==> src/rtl/clock_pkg.sv <==
// Shared definitions for the time-of-day counter chain: BCD digit type and
// binary-to-two-digit BCD conversion used for reset and wrap targets.
package clock_pkg;

  localparam int unsigned BCD_W   = 4;
  localparam int unsigned BCD_MAX = 9;

  typedef logic [BCD_W-1:0] bcd_t;

  typedef struct packed {
    bcd_t tens;
    bcd_t ones;
  } bcd2_t;

  // Binary 0..99 to tens/ones BCD digits.
  function automatic bcd2_t to_bcd2(input int unsigned bin);
    bcd2_t r;
    r.tens = bcd_t'(bin / 10);
    r.ones = bcd_t'(bin % 10);
    return r;
  endfunction

endpackage

==> src/rtl/bcd_digit.sv <==
// Single up/down BCD digit with synchronous reset, force-load and a
// digit-level terminal count (digit at LIMIT when counting up, 0 when down).
module bcd_digit
  import clock_pkg::*;
#(
  parameter bcd_t LIMIT    = bcd_t'(BCD_MAX),
  parameter bcd_t INIT_VAL = '0
) (
  input  logic             clk,
  input  logic             rst,
  input  logic             step,
  input  logic             up,
  input  logic             load,
  input  logic [BCD_W-1:0] load_val,
  output logic [BCD_W-1:0] digit,
  output logic             tc
);

  // Digit register: reset > load > step, wrapping between 0 and LIMIT.
  always_ff @(posedge clk) begin
    if (rst) begin
      digit <= INIT_VAL;
    end else if (load) begin
      digit <= load_val;
    end else if (step) begin
      if (up) begin
        digit <= (digit == LIMIT) ? '0 : digit + 4'd1;
      end else begin
        digit <= (digit == '0) ? LIMIT : digit - 4'd1;
      end
    end
  end

  // Terminal count of this digit alone, in the current direction.
  always_comb begin
    tc = up ? (digit == LIMIT) : (digit == '0);
  end

endmodule

==> src/rtl/bcd_mod_counter.sv <==
// Two-digit BCD modulo counter with up/down stepping, validated preset load,
// combinational terminal count for same-cycle cascading and a registered
// single-cycle carry pulse on every wrap.
module bcd_mod_counter
  import clock_pkg::*;
#(
  parameter int unsigned MODULUS = 60,
  parameter int unsigned INIT    = 0
) (
  input  logic       clk,
  input  logic       rst,
  input  logic       en,
  input  logic       up,
  input  logic       load,
  input  logic [3:0] load_ones,
  input  logic [3:0] load_tens,
  output logic [3:0] ones,
  output logic [3:0] tens,
  output logic       tc,
  output logic       carry,
  output logic       load_err
);

  if (MODULUS < 2 || MODULUS > 100) begin : g_bad_modulus
    $error("bcd_mod_counter: MODULUS must be within 2..100");
  end
  if (INIT >= MODULUS) begin : g_bad_init
    $error("bcd_mod_counter: INIT must be below MODULUS");
  end

  localparam bcd2_t TOP      = to_bcd2(MODULUS - 1);
  localparam bcd2_t INIT_BCD = to_bcd2(INIT);

  logic [7:0] load_bin;
  logic       load_ok;
  logic       at_top;
  logic       ones_tc;
  logic       tens_tc;
  logic       wrap;
  logic       ones_step;
  logic       tens_step;
  logic       ones_load;
  logic       tens_load;
  bcd_t       ones_val;
  bcd_t       tens_val;

  // Load validation, wrap detection and per-digit control.
  // The wrap is applied as a forced load on both digits so the per-digit
  // stepping never has to know the combined modulus.
  always_comb begin
    load_bin  = 8'(load_tens) * 8'd10 + 8'(load_ones);
    load_ok   = (load_ones <= 4'(BCD_MAX)) && (load_bin < 8'(MODULUS));
    at_top    = ({tens, ones} == TOP);
    // Counting down, both digit terminal counts mean value 0.
    wrap      = en & (up ? at_top : (ones_tc & tens_tc));
    tc        = wrap;
    ones_step = en & ~load & ~wrap;
    tens_step = ones_step & ones_tc;
    ones_load = load ? load_ok : wrap;
    tens_load = load ? load_ok : wrap;
    ones_val  = load ? load_ones : (up ? '0 : TOP.ones);
    tens_val  = load ? load_tens : (up ? '0 : TOP.tens);
  end

  bcd_digit #(
    .LIMIT    (bcd_t'(BCD_MAX)),
    .INIT_VAL (INIT_BCD.ones)
  ) u_ones (
    .clk      (clk),
    .rst      (rst),
    .step     (ones_step),
    .up       (up),
    .load     (ones_load),
    .load_val (ones_val),
    .digit    (ones),
    .tc       (ones_tc)
  );

  bcd_digit #(
    .LIMIT    (TOP.tens),
    .INIT_VAL (INIT_BCD.tens)
  ) u_tens (
    .clk      (clk),
    .rst      (rst),
    .step     (tens_step),
    .up       (up),
    .load     (tens_load),
    .load_val (tens_val),
    .digit    (tens),
    .tc       (tens_tc)
  );

  // Single-cycle status pulses; a load always suppresses the carry.
  always_ff @(posedge clk) begin
    if (rst) begin
      carry    <= 1'b0;
      load_err <= 1'b0;
    end else begin
      carry    <= ~load & wrap;
      load_err <= load & ~load_ok;
    end
  end

endmodule

==> config.mk <==
export PLATFORM = asap7
export DESIGN_NAME = bcd_mod_counter
export DESIGN_NICKNAME = d
export VERILOG_FILES = /design/src/rtl/clock_pkg.sv /design/src/rtl/bcd_digit.sv /design/src/rtl/bcd_mod_counter.sv
export SDC_FILE = /design/constraint.sdc
export NUM_CORES = 1
export LEC_CHECK = 0
export BUFFER_PORTS_ARGS = -buffer_cell BUFx2_ASAP7_75t_R
export CAP_MARGIN = 25
export CORE_MARGIN = 3
export CORE_UTILIZATION = 50
export CORNER = TC
export DETAILED_ROUTE_END_ITERATION = 6
export PLACE_DENSITY = 0.75
export SYNTH_ARGS = -nofsm -noshare
export SYNTH_HDL_FRONTEND = slang
export SYNTH_SLANG_ARGS = --single-unit
==> constraint.sdc <==
# times in ps, capacitances in fF
create_clock -name clk -period 270 [get_ports clk]
set_input_delay 67.5 -clock clk [delete_from_list [all_inputs] [get_ports clk]]
set_output_delay 67.5 -clock clk [all_outputs]
set_load 5 [all_outputs]
# Word-level counts from Yosys, hierarchy flattened
# Index checks and enable logic that the tools add are counted.
# word_totals
regBits	10
output_inout_bits	11
inputBits	13
# classes
n_reduce_logical	5
n_bitwise	10
n_eq_ne	3
multipliers	1
n_addsub	5
muxes	18
n_lt_le_gt_ge	2
# op_table
op	count
$mux W4	13
$add A4 B1 Y4 const B	2
$add A8 B4 Y8	1
$eq A8 B7 Y1 const B	1
$logic_not A4 Y1	2
$lt A8 B6 Y1 const B	1
$sub A4 B1 Y4 const B	2
$and A1 B1 Y1	7
$mul A4 B3 Y7 const B	1
$eq A4 B3 Y1 const B	1
$eq A4 B4 Y1 const B	1
$le A4 B4 Y1 const B	1
$mux W1	4
$reduce_bool A2 Y1	2
$mux W3	1
$not A1 Y1	3
$logic_and A1 B1 Y1	1

# Logic depth before layout (Yosys ltp)
# Gate-level depths: netlist (run 1).
# depth
depth_word	10
depth_mapped	7
depth_no_buf	6

# Modules after synthesis
# A second synthesis (run 1) with hierarchy kept.
# hier_totals
hier_cells	132
area_unflattened_um2	14.434
# by_module_without_submodules
mod	area_each_um2	seq_area_each_um2	cells_per_inst	n_inst
bcd_digit (u_ones)	5.876	1.166	54	1
bcd_digit (u_tens)	5.190	1.166	45	1
bcd_mod_counter	3.368	0.583	33	1

# Least setup slack after synthesis (run 1)
# Ideal clock, no wire load.
# synth_path
path_kind	input -> output
from	in up
to	out tc
required_time_ps	202.5
path_stages	6
path_slack_ps	2.5
arrival_ps	200.0
path_buffers	1
cell_sequence	BUFx6f > INVx5 > AND3x2 > OAI21x1 > NOR2x1 > AND3x1
# synth_between
elab_chain_len	4
elab_cells_between_ends	5
cone_classes	3 x mux; 2 x bitwise
# synth_rtl
item	line	rtl
start, declared	bcd_mod_counter.sv:13	input logic up,
$mux W1	bcd_digit.sv:36	tc = up ? (digit == LIMIT) : (digit == '0);
$and A1 B1 Y1	bcd_mod_counter.sv:55	wrap = en & (up ? at_top : (ones_tc & tens_tc));
$mux W1 *	bcd_mod_counter.sv:55	
$and A1 B1 Y1 *	bcd_mod_counter.sv:55	
end, declared	bcd_mod_counter.sv:19	output logic tc,
# Every way passes the cells marked *; elsewhere a longest branch is shown, timed or not.

# Worst setup path after layout (run 1)
# layout_path
from	reg u_ones.digit[0]
to	out tc
# layout_between
elab_chain_len	5
elab_cells_between_ends	7
cone_classes	2 x eq/ne; 2 x mux; 2 x bitwise; 1 x reduce/logical
# layout_rtl
item	line	rtl
start, declared	bcd_digit.sv:15	output logic [BCD_W-1:0] digit,
start signal, assigned	bcd_digit.sv:24	digit <= load_val;
start signal, assigned	bcd_digit.sv:27	digit <= (digit == LIMIT) ? '0 : digit + 4'd1;
start signal, assigned	bcd_digit.sv:29	digit <= (digit == '0) ? LIMIT : digit - 4'd1;
$eq A4 B4 Y1 / $logic_not A4 Y1 (equally long branches)	bcd_digit.sv:36	
$mux W1	bcd_digit.sv:36	
$and A1 B1 Y1	bcd_mod_counter.sv:55	
$mux W1 *	bcd_mod_counter.sv:55	
$and A1 B1 Y1 *	bcd_mod_counter.sv:55	
# Marks and branches as above.

==> impl_metrics.toml, run 1 <==
[sta]
drv_slew = 0
finalHoldViolations = 0
setup_ws_ps = -30.3
rsz0062_at_grt = "true"
worstMarginPinSlew_ps = 75.4
worst_hold_slack_ps = 47.6
period_minus_slack_ps = 300
timing.final.crit_share = 1.11
final-setup-viol-count = 1
slew_headroom = 0.765
fmax_mhz = 3330
final.setup_skew_ps = 2.37

[place]
gp_congestion = 0.493
port_buffers = 23
dp_hpwl_um = 301
dp_worst_setup_slack_ps = -10.4

[logic_synthesis]
synth_area_um2 = 14.5
yosysSeqAreaShare = 0.201
netlist_instances = 123
synth_nets = 136
ys_ff_latch = 10
yosysWarnings = 1
avgSynthCellArea_um2 = 0.118
yosysUniqueCellTypes = 31

[floorplan]
initial_core_util = 0.528
die_width_um = 11.4
rows = 19
die_h_um = 11.4
io_pins = 24
core-area_um2 = 27.4
die-area_um2 = 130

[critical_path]
required_ps = 203
critical-path-max-stage-delay_ps = 79
cp_cell_sequence = "INVx8 -> AND3x4 -> OAI21x1 -> NOR2x1 -> AND3x1 -> BUFx3"
critical_path.slowest_cell = "DFFHQNx2"
cp-start-kind = "register"
crit_path_end_kind = "output port"
worstSetupPathType = "reg -> out"
cp_max_fo = 3
cp.arrival_ps = 233

[outcome]
violations = "setup timing"
outcome = "finished, violations left"

[global_route]
grtUsageTotal = 0.0339
grt-ovfl-total = 0
grt_pass1_vias = 1206
grt_max_degree = 10
grt_pass1_wl_um = 572

[cells_and_area]
nets = 171
final_common_cell = "BUFx2"
antenna_cells = 0
layout-area-overhead-vs-synth_pct = 23.2
final_layout_size_suffix_gt1_frac = 0.564
layout_common_cells = "25 x BUFx2, 17 x BUFx3, 15 x OA21x2"

[route]
vias = 1358
drcViolationCount = 0
drt_wl_total_um = 370
viasPerCell = 7.00
avgRoutedWirePerCell_um = 1.91
detail-route-antenna-nets = 0
drt_first_pass_iters = 2
first_iter_violations = 25

[clocking]
path_clk_slew_ps = 19
cts_max_level = 1
clockBufferDepth = 2
cts_tree = "done"
clk_latency_ps = 39
cts_root_buffer = "BUFx2"
clock_sinks = 10
cts_buffers = 3

[pwr]
ir_drop_mv = 4.93
finalPower_mw = 0.152
cellPowerDensity_nw_per_um2 = 8520
leakage_nw = 16.4

[hold_path]
hold_path_class = "in -> reg"

[run]
cap_violations = 0
==> cell families after synthesis <==
logic type	after synthesis	synth area share
buffers and inverters	25	0.151
DFF	10	0.201
and+or+nand+nor	35	0.223
AOI/OAI and AO/OA	51	0.402
xor gates and xnor gates	2	0.0221
==> metal layers <==
layer  share of wire  vias up  routed length [µm]  track usage
M1                 -      518                   -            -
M2              0.37      728                 136       0.0751
M3              0.45       96                 168       0.0649
M4              0.12       16                  43      0.00884
M5             0.057        0                  21       0.0156
M6                 0        0                   0            0
M7                 0        -                   0            0
==> Yosys cell counts <==
master	instances	area share
OA21x2	15	0.11
AO21x1	10	0.060
DFFHQNx1	10	0.20
INVx1	9	0.027
OA211x2	8	0.064
NAND2x1	6	0.036
OAI21x1	6	0.048
OR3x1	6	0.036
AND2x2	5	0.030
AND4x1	5	0.035
AO221x1	4	0.040
BUFx6f	4	0.040
NOR2x1	4	0.024
AND3x1	3	0.018
AND3x2	3	0.021
AOI211x1	2	0.024
AOI21x1	2	0.016
BUFx2	2	0.010
BUFx3	2	0.012
INVx2	2	0.0080
INVx5	2	0.014
OA33x2	2	0.020
OR4x1	2	0.014
XNOR2x2	2	0.022
AND4x2	1	0.0080
AO221x2	1	0.011
BUFx12f	1	0.018
INVx3	1	0.0050
INVx4	1	0.0060
INVx8	1	0.010
OA222x2	1	0.012
==> worst max-delay path, delay by kind of cell (launching register included) <==
family / cells / cell delay, ps
and+or+nand+nor: 3 / 63
AOI/OAI and AO/OA: 1 / 13
DFF: 1 / 79
buffers and inverters: 2 / 36
==> metrics by stage <==
step / TNS (ps) / instances / area, µm² / util
final: -30.3 / 194 / 17.9 / 0.651
after CTS: -29.4 / 195 / 17.9 / 0.654
after detailed placement: -67.3 / 190 / 17.4 / 0.635
after floorplan: 0 / 123 / 14.5 / -
after global placement: -56.2 / 190 / 17.4 / 0.635
after global routing: -36.0 / 194 / 17.9 / 0.651
==> layout make-up <==
type / instances / area (µm²)
fillers: 148 / 9.56
flip-flops and latches: 10 / 2.93
well taps: 38 / 1.11
clock buffers: 3 / 0.219
repair buffers: 39 / 3.09
multi-input cells: 88 / 9.49
inverters: 16 / 1.02
==> final timing paths <==
check                           slack [ps]              end  cells after the start            start
worst max-delay path                   -30               tc                      6  u_ones.digit[0]
worst min-delay path                    48  u_ones.digit[0]                      2              rst
worst max register to register           8  u_tens.digit[1]                      7  u_ones.digit[0]
worst min register to register          95  u_tens.digit[0]                      2  u_tens.digit[0]
==> registers in the layout (all words and copies together) (netlist names) <==
signal        cells
u_tens.digit      4
load_err          1
u_ones.digit      4
carry             1
==> power by group <==
group          internal (mW)  leakage, nW  switching (mW)
sequential            0.0485         2.29         0.00550
clock                 0.0115        0.205          0.0143
combinational         0.0360         13.9          0.0364
total                 0.0959         16.4          0.0562
==> repair_timing <==
action	4_1_cts	5_1_grt
setup buffers	2	0
setup endpoints to repair	2	3
gates resized for setup	3	0
hold buffers	0	0
hold endpoints to repair	0	0
pin swaps	2	2
Power figures use the tool's default switching activity.
==> inputs of run 2 (changes only) <==
--- a/config.mk
+++ b/config.mk
@@ -7,6 +7,7 @@
 export LEC_CHECK = 0
 export BUFFER_PORTS_ARGS = -buffer_cell BUFx2_ASAP7_75t_R
 export CAP_MARGIN = 25
+export CORE_ASPECT_RATIO = 1.75
 export CORE_MARGIN = 3
 export CORE_UTILIZATION = 50
 export CORNER = TC
==> impl_metrics.toml, run 2 (synthesis gave the netlist of run 1 again) <==
[global_route]
grt_max_degree = 10
grt-ovfl-total = 0
grtUsageTotal = 0.0353
grt_pass1_vias = 1277
grt_pass1_wl_um = 607

[critical_path]
crit_path_end_kind = "output port"
cp.arrival_ps = 231
worstSetupPathType = "reg -> out"
cp_max_fo = 4
cp-start-kind = "register"
required_ps = 203

[floorplan]
io_pins = 24
rows = 25
die-area_um2 = 132
die_width_um = 10.1
die_h_um = 13.1
core-area_um2 = 27.0
initial_core_util = 0.537

[cells_and_area]
nets = 178
reg_top3 = "u_ones.digit x4, u_tens.digit x4"
final_common_cell = "BUFx2"
final_layout_size_suffix_gt1_frac = 0.583
layout-area-overhead-vs-synth_pct = 31.2
design_area_um2 = 19.0
utilization = 0.705
seqCellArea_um2 = 2.93
layout_common_cells = "25 x BUFx2, 21 x BUFx3, 15 x OA21x2"
multi_input_area_um2 = 9.49
fillCellCount = 166
antenna_cells = 0

[sta]
finalHoldViolations = 0
rsz0062_at_grt = "true"
timing.final.crit_share = 1.11
final-setup-viol-count = 1
period_minus_slack_ps = 299
slew_headroom = 0.771
setup_ws_ps = -28.7
final.setup_skew_ps = 2.30
worstMarginPinSlew_ps = 73.2
fmax_mhz = 3350
drv_slew = 0
worst_hold_slack_ps = 47.8

[route]
drcViolationCount = 0
viasPerCell = 6.30
vias = 1342
first_iter_violations = 41
detail-route-antenna-nets = 0
avgRoutedWirePerCell_um = 1.85
drt_wl_total_um = 394
drt_first_pass_iters = 3

[place]
gp_congestion = 0.495
port_buffers = 23
place_area_um2 = 17.9
dp_hpwl_um = 321

[clocking]
cts_tree = "done"
ctsHoldBuffers = 0
path_clk_slew_ps = 19
cts_buffers = 3
clockBufferDepth = 2
clock_sinks = 10
cts_root_buffer = "BUFx2"
clk_latency_ps = 40
cts_max_level = 1

[outcome]
violations = "setup timing"
outcome = "finished, violations left"

[pwr]
cellPowerDensity_nw_per_um2 = 8350
ir_drop_mv = 1.99
leakage_nw = 18.0

[hold_path]
hold_path_class = "in -> reg"

[run]
cap_violations = 0
-- run 2: changes by cell type in the layout (fill, tap and decap cells not counted), sizes merged --
cell / previous run / this run
BUF: 42 / 49
-- run 2: what timing repair did --
action,CTS,global route
endpoints found under the setup margin,1,3
gates cloned,0,0
resized for setup,6,0
setup buffers,5,5
pin swaps,2,2
-- run 2: layout make-up --
cell class / count / area share
Tap cell: 50 / 0.0767
Inverter: 16 / 0.0544
Clock buffer: 3 / 0.0115
Sequential cell: 10 / 0.154
Multi-Input combinational cell: 88 / 0.499
Timing Repair Buffer: 46 / 0.204
-- run 2: report_power, final --
part | internal (mW) | total, mW | leakage, nW | switching (mW)
combinational | 0.0405 | 0.0799 | 15.5 | 0.0394
clock | 0.0114 | 0.0262 | 0.205 | 0.0147
sequential | 0.0485 | 0.0527 | 2.29 | 0.00425
total | 0.100 | 0.159 | 18.0 | 0.0583
-- run 2: through the flow --
stage | power (mW) | std cells | setup slack (ps) | TNS [ps]
after floorplan | 0.113 | 123 | 2.46 | 0
final | 0.159 | 213 | -28.7 | -28.7
after global placement | 0.127 | 202 | -12.1 | -54.0
after global routing | 0.164 | 213 | -36.4 | -36.4
after CTS | 0.157 | 210 | -28.8 | -30.2
after detailed placement | 0.128 | 202 | -13.7 | -65.3
-- run 2: path summary, 6_finish.rpt --
check | depth (start not counted) | slack (ps) | to | startpoint
hold / removal | 2 | 48 | u_tens.digit[0] | rst
hold reg to reg | 2 | 79 | u_ones.digit[0] | u_ones.digit[0]
setup / recovery | 6 | -29 | tc | u_ones.digit[3]
setup reg to reg | 7 | 6 | u_tens.digit[1] | u_tens.digit[0]
-- run 2: layer usage --
metal | part of all wire | wire length (µm) | GRT usage | up-vias
M1 | - | - | - | 532
M2 | 0.28 | 111 | 0.0517 | 720
M3 | 0.55 | 215 | 0.0794 | 68
M4 | 0.10 | 41 | 0.0207 | 22
M5 | 0.066 | 26 | 0.0186 | 0
M6 | 0 | 0 | 0 | 0
M7 | 0 | 0 | 0 | -
-- run 2: critical path, stage by stage (launching register included) --
cell	delay [ps]
DFFHQNx2	76
INVx5	12
AND3x4	28
OAI21x1	13
NOR2x1	12
AND3x1	25
BUFx3	23
==> inputs of run 3 (changes only) <==
--- a/config.mk
+++ b/config.mk
@@ -7,12 +7,11 @@
 export LEC_CHECK = 0
 export BUFFER_PORTS_ARGS = -buffer_cell BUFx2_ASAP7_75t_R
 export CAP_MARGIN = 25
-export CORE_ASPECT_RATIO = 1.75
 export CORE_MARGIN = 3
-export CORE_UTILIZATION = 50
+export CORE_UTILIZATION = 55
 export CORNER = TC
 export DETAILED_ROUTE_END_ITERATION = 6
-export PLACE_DENSITY = 0.75
+export PLACE_DENSITY = 0.81
 export SYNTH_ARGS = -nofsm -noshare
 export SYNTH_HDL_FRONTEND = slang
 export SYNTH_SLANG_ARGS = --single-unit
==> constraint.sdc (replaced) <==
# times in ps, capacitances in fF
create_clock -name clk -period 300 [get_ports clk]
set_input_delay 75 -clock clk [delete_from_list [all_inputs] [get_ports clk]]
set_output_delay 75 -clock clk [all_outputs]
set_load 5 [all_outputs]
==> impl_metrics.toml, run 3 (synthesis gave the netlist of run 1 again) <==
[cells_and_area]
reg_top3 = "u_ones.digit x4, u_tens.digit x4"
layout_common_cells = "25 x BUFx2, 15 x OA21x2, 13 x BUFx3"
seqCellArea_um2 = 2.93
final_layout_size_suffix_gt1_frac = 0.556
antenna_cells = 0
final_common_cell = "BUFx2"
fillCellCount = 150
design_area_um2 = 17.6
nets = 168
multi_input_area_um2 = 9.49
layout-area-overhead-vs-synth_pct = 21.4

[sta]
final.setup_skew_ps = 1.95
slew_headroom = 0.767
period_minus_slack_ps = 306
drv_slew = 0
finalHoldViolations = 0
timing.final.crit_share = 1.02
rsz0062_at_grt = "true"
worstMarginPinSlew_ps = 74.6
final-setup-viol-count = 1
fmax_mhz = 3270
setup_ws_ps = -5.85

[clocking]
cts_buffers = 3
cts_tree = "done"
clock_sinks = 10
cts_root_buffer = "BUFx2"
clk_latency_ps = 39
path_clk_slew_ps = 18
cts_max_level = 1
clockBufferDepth = 2
ctsHoldBuffers = 0

[pwr]
ir_drop_mv = 3.81
leakage_nw = 16.3
cellPowerDensity_nw_per_um2 = 7710
finalPower_mw = 0.136

[route]
topRoutingLayerUsed = "M5"
drt_first_pass_iters = 3
wl_m4_um = 42
drcViolationCount = 0
avgRoutedWirePerCell_um = 1.88
drt-m2-wl_um = 126
viasPerCell = 6.72
detail-route-antenna-nets = 0
wl_m3_um = 154
drt_wl_total_um = 355
vias = 1271
first_iter_violations = 46

[floorplan]
initial_core_util = 0.587
die_h_um = 11.1
die_width_um = 11.1
rows = 18
core-area_um2 = 24.7
io_pins = 24
die-area_um2 = 124

[critical_path]
cp.arrival_ps = 231
critical_path.slowest_cell = "DFFHQNx2"
reg2reg_to = "u_tens.digit[1]"
crit_path_end_kind = "output port"
critical-path-max-stage-delay_ps = 78
rrSetupSlack_ps = 41
timing.rr.start = "u_ones.digit[0]"
required_ps = 225
worstSetupPathType = "reg -> out"
crit_end = "tc"
critPathLaunch = "u_ones.digit[0]"
cp-start-kind = "register"
r2r_cells = 7
cp_cell_sequence = "INVx8 -> AND3x4 -> OAI21x1 -> NOR2x1 -> AND3x1 -> BUFx3"
cp_max_fo = 3

[global_route]
grt-ovfl-total = 0
grt_pass1_vias = 1164
grt_max_degree = 10
grt_pass1_wl_um = 563
grtUsageTotal = 0.0349

[run]
cap_violations = 0

[place]
dp_worst_setup_slack_ps = 2.18
dp_hpwl_um = 299
gp_congestion = 0.502
place_area_um2 = 17.1
port_buffers = 23

[hold_path]
hold_path_class = "in -> reg"

[outcome]
violations = "setup timing"
outcome = "finished, violations left"
-- run 3: changes by cell type in the layout (fill, tap and decap cells not counted), sizes merged --
cell and delta:
BUF -10
-- run 3: timing repair --
item	4_1_cts	5_1_grt
pin swaps	2	1
endpoints found under the setup margin	1	1
hold endpoints to repair	0	0
gates resized for setup	3	0
setup buffers	2	0
-- run 3: worst max-delay path, delay by kind of cell, from the launching register on --
kind	cells	cell delay, ps
AOI/OAI and AO/OA	1	12
buffers and inverters	2	36
DFF	1	78
and+or+nand+nor	3	63
-- run 3: through the flow --
stage                     setup TNS (ps)  hold WS, ps  cells  utilization
after floorplan                        0         70.7    123            -
after global placement                 0         92.9    184        0.692
after detailed placement               0         92.3    184        0.692
after CTS                          -6.99         52.6    189        0.713
after global routing               -13.0         52.6    189        0.713
final                              -5.85         53.5    189        0.713
-- run 3: power breakdown --
part | internal (mW) | leakage (nW) | switching (mW)
Clock | 0.0103 | 0.205 | 0.0122
Combinational | 0.0321 | 13.8 | 0.0330
Sequential | 0.0437 | 2.29 | 0.00432
Total | 0.0860 | 16.3 | 0.0496
-- run 3: final cells by class --
| class | count | area share |
|---|---|---|
| Clock buffer | 3 | 0.0124 |
| Inverter | 16 | 0.0580 |
| Multi-Input combinational cell | 88 | 0.539 |
| Sequential cell | 10 | 0.167 |
| Tap cell | 36 | 0.0597 |
| Timing Repair Buffer | 36 | 0.164 |
-- run 3: routing by layer --
layer / track usage / vias to the layer above
M2: 0.0763 / 651
M3: 0.0607 / 90
M7: 0 / -
M5: 0.0251 / 0
M6: 0 / 0
M4: 0.00872 / 18
M1: - / 512
-- run 3: worst min path at each step --
stage          depth (start not counted)            start         endpoint  slack [ps]
5_1_grt                                2              rst  u_ones.digit[0]          53
3_3_place_gp                           2  u_tens.digit[0]  u_tens.digit[0]          93
2_1_floorplan                          1              rst  u_ones.digit[0]          71
6_report                               2              rst  u_ones.digit[0]          54
4_1_cts                                2              rst  u_ones.digit[0]          53
3_5_place_dp                           2  u_tens.digit[0]  u_tens.digit[0]          92
